`config.mk`:
```
export PLATFORM = ihp-sg13g2
export DESIGN_NAME = stopwatch
export DESIGN_NICKNAME = d
export VERILOG_FILES = /design/src/rtl/stopwatch.sv
export SDC_FILE = /design/constraint.sdc
export NUM_CORES = 1
export LEC_CHECK = 0
export BUFFER_PORTS_ARGS = -buffer_cell sg13g2_buf_2
export CAP_MARGIN = 20
export CELL_PAD_IN_SITES_DETAIL_PLACEMENT = 1
export CELL_PAD_IN_SITES_GLOBAL_PLACEMENT = 1
export CORE_ASPECT_RATIO = 1.2
export CORE_UTILIZATION = 23
export CTS_CLUSTER_SIZE = 8
export DETAILED_ROUTE_END_ITERATION = 16
export GPL_TIMING_DRIVEN = 0
export PLACE_DENSITY = 0.39
export SLEW_MARGIN = 20
export SYNTH_ARGS = -nofsm -noshare
export SYNTH_HDL_FRONTEND = slang
export SYNTH_SLANG_ARGS = --single-unit
```
`constraint.sdc`:
```
create_clock -name clk -period 1.75 [get_ports clk]
set_clock_uncertainty 0.05 [all_clocks]
set_input_delay 0.2625 -clock clk [delete_from_list [all_inputs] [get_ports clk]]
set_output_delay 0.2625 -clock clk [all_outputs]
set_load 0.01 [all_outputs]
```
`src/rtl/stopwatch.sv`:
```
// Free-running seconds stopwatch: divides clk to a 1-per-TICK_DIV tick, counts 00..59 in BCD,
// exports the ones digit as `color` and decodes it onto two red/blue LED pairs.
module stopwatch #(
    parameter int TICK_DIV = 125_000_000
) (
    input  logic       clk,
    input  logic       rst,
    output logic [3:0] color,
    output logic       red1,
    output logic       blue1,
    output logic       red2,
    output logic       blue2
);

    localparam int            PW       = (TICK_DIV > 1) ? $clog2(TICK_DIV) : 1;
    localparam logic [PW-1:0] PRE_LAST = PW'(TICK_DIV - 1);

    logic [PW-1:0] pre;
    logic          tick;
    logic [3:0]    sec_ones;
    logic [2:0]    sec_tens;

    assign tick = (pre == PRE_LAST);

    // NOTE: state registers use non-blocking assignments so every flop samples pre-edge values.
    always_ff @(posedge clk or posedge rst) begin
        if (rst) begin
            pre <= '0;
        end else if (tick) begin
            pre <= '0;
        end else begin
            pre <= pre + 1'b1;
        end
    end

    // Digits advance on the same edge the prescaler wraps, so color updates with zero extra latency.
    always_ff @(posedge clk or posedge rst) begin
        if (rst) begin
            sec_ones <= 4'd0;
            sec_tens <= 3'd0;
        end else if (tick) begin
            if (sec_ones != 4'd9) begin
                sec_ones <= sec_ones + 4'd1;
            end else begin
                sec_ones <= 4'd0;
                sec_tens <= (sec_tens == 3'd5) ? 3'd0 : sec_tens + 3'd1;
            end
        end
    end

    assign color = sec_ones;
    assign red1  = color[0];
    assign blue1 = color[1];
    assign red2  = color[2];
    assign blue2 = color[3];

endmodule

```
==> results_dict.tcl <==
set metrics [dict create \
    dr.pass1.iters 4 \
    n_antenna_cell 0 \
    design_area_sq_um 3050 \
    setup_viol 0 \
    post_cts_resize_count 0 \
    initialDrtViolationCount 25 \
    setup.worst_path.start_class "flop" \
    yosys_warnings 1 \
    num_vias 1067 \
    synthTopCellsByArea "dfrbpq_1 (55%), xnor2_1 (10%), nor2_1 (5.0%)" \
    htree_levels 3 \
    wl_per_cell_microns 28.4 \
    dieArea_sq_um 21100 \
    worst_pin_slew_ps 356 \
    hpwl_microns 3780 \
    drive_above_1_share_pct 12.4 \
    clock-sinks 31 \
    whs_ps 234 \
    syn_area_sq_um 2790 \
    tns_ps 0 \
    antenna_found_initial 0 \
    syn_inst 153 \
    cts_hold_buf 0 \
    grt_pass1_wl_microns 8230 \
    synthToLayoutAreaGrowth_pct 9.38 \
    taps 0 \
    peakVddDrop_mv 1.89 \
    grt_usage_pct 3.73 \
    io_pins 10 \
    yosysTopAreaCellShare_pct 54.5 \
    drv_fanout 0 \
    yosysUniqueCellTypes 25 \
    path_class "reg -> reg" \
    synth_top_area_cell "dfrbpq_1" \
    hold_viol 0 \
    ys_ff_latch 31 \
    worst_slack_ps 205 \
    grt_pass1_vias 1181 \
    fmax_mhz 647 \
    cap_violations 0 \
    drv_slew 0 \
    grt_max_degree 9 \
    period_minus_slack_ps 1550 \
    die_x_microns 135 \
    finalPower_uw 1320 \
    die_h_microns 156 \
    grt_overflow 0 \
    maxSlewHeadroom_pct 85.8 \
    seq_area_sq_um 1520 \
    drt_drc_violations_left 0 \
    clock_latency_ps 220 \
    nNetsFinal 181 \
    pwr_density_cell_nw_per_um2 434 \
    wl_microns 5050 \
    ant_nets 0 \
    num-fill-cells 845 \
    coreArea_sq_um 11700 \
    rsz0062_at_grt "no" \
    yosysSeqAreaShare_pct 54.5 \
    cp.required_ps 1800 \
    avgSynthCellArea_sq_um 18.2 \
    cts_root_buf "buf_4" \
    p_leak_uw 0.537 \
    portBuffers 9 \
    worstHoldPathType "reg -> reg" \
    dpl-instance-area_sq_um 2910 \
    initial_core_util_pct 23.8 \
    endpoint_kind "flop" \
    routabilityCongestion 0.445 \
    cts_setup_buffers 0 \
    place_ws_ps 196 \
    placementRows 31 \
    finalCritPeriodShare_pct 88.3 \
    viasPerCell 5.99 \
    cts_inserted_buffers 9 \
    multi_input_area_sq_um 1150 \
    clockBufferDepth 2 \
    synth_nets 155 \
    status "finished, final reports clean" \
    path_max_fanout 8 \
    cts_tree "done" \
    arrival_ps 1590 \
    cts.clk_slew.worst_paths_ps 40 \
]
==> power breakdown <==
part / switching [uW] / total (uW) / internal, uW
logic: 11.0 / 13.3 / 2.33
clock network: 172 / 362 / 189
registers: 0 / 948 / 948
==> routing by layer <==
metal | track usage [%] | wire length, microns
Metal3 | 5.21 | 1980
Metal5 | 0 | 0
Metal4 | 0 | 18
Metal2 | 10.3 | 3060
==> stage by stage <==
stage | util [%] | std cells
3_3_place_gp | 24.5 | 162
2_1_floorplan | - | 153
6_report | 26.0 | 178
5_1_grt | 26.0 | 178
4_1_cts | 26.0 | 178
3_5_place_dp | 24.9 | 168
==> cell usage in the layout (no fill, tap or decap), types with 4 or more instances in the layout <==
cell type,synthesis,layout
dfrbpq_1,31,31
xnor2_1,20,20
nor2_1,19,19
nand3_1,12,12
inv_1,10,11
nand2_1,11,11
buf_2,1,10
buf_1,4,10
buf_4,0,9
and3_1,6,6
nor4_1,6,6
nand4_1,5,5
mux2_1,4,4
nor3_1,4,4
xor2_1,4,4
==> area by class of cell <==
| class | instances | area share, % |
|---|---|---|
| timing repair buffer | 15 | 4.11 |
| sequential | 31 | 49.9 |
| buffer | 6 | 2.03 |
| multi-input combinational | 106 | 37.8 |
| inverter | 10 | 1.79 |
| clock inverter | 1 | 0.179 |
| clock buffer | 9 | 4.29 |
==> flip-flops by register name (all words and copies together), names as in the netlist <==
| register | flops |
|---|---|
| pre | 27 |
| color | 4 |
==> worst paths after layout <==
path	startpoint	end	slack [ps]	cells after the start
max in group asynchronous	rst	pre[1]	670	5
min	pre[3]	pre[3]	230	1
max	pre[9]	color[0]	200	6
max reg2reg	pre[9]	color[0]	200	6
min in group asynchronous	rst	pre[17]	400	3
min reg2reg	pre[3]	pre[3]	230	1
==> synth_stat cells <==
cell type and number:
nand3b_1 1, nor3_1 4, nor4_2 1, o21ai_1 2, nand2_1 11, xor2_1 4, nand3_1 12, and4_1 2
nand2b_1 2, buf_1 4, inv_1 10, buf_2 1, xnor2_1 20, nor4_1 6, dfrbpq_1 31, mux2_1 4
nor2_1 19, a21oi_1 2, buf_8 1, nand2_2 1, or4_1 1, and3_1 6, and2_1 2, nand4_1 5
or2_1 1
==> critical path, cell delays in order (launching register included) <==
cell and delay [ps]:
dfrbpq_1 210, or4_1 220, nor4_1 220, and4_1 270, buf_2 120, buf_1 190
xor2_1 140
==> logic make-up (layout without fill, tap and decap cells) <==
family | count (synthesis) | after routing | share of synthesized area (%)
simple gates | 74 | 74 | 24.9
mux | 4 | 4 | 2.61
compound gates | 4 | 4 | 1.30
xor+xnor | 24 | 24 | 12.5
buf+inv | 16 | 41 | 4.17
flops | 31 | 31 | 54.5
(Power assumes the default switching activity.)
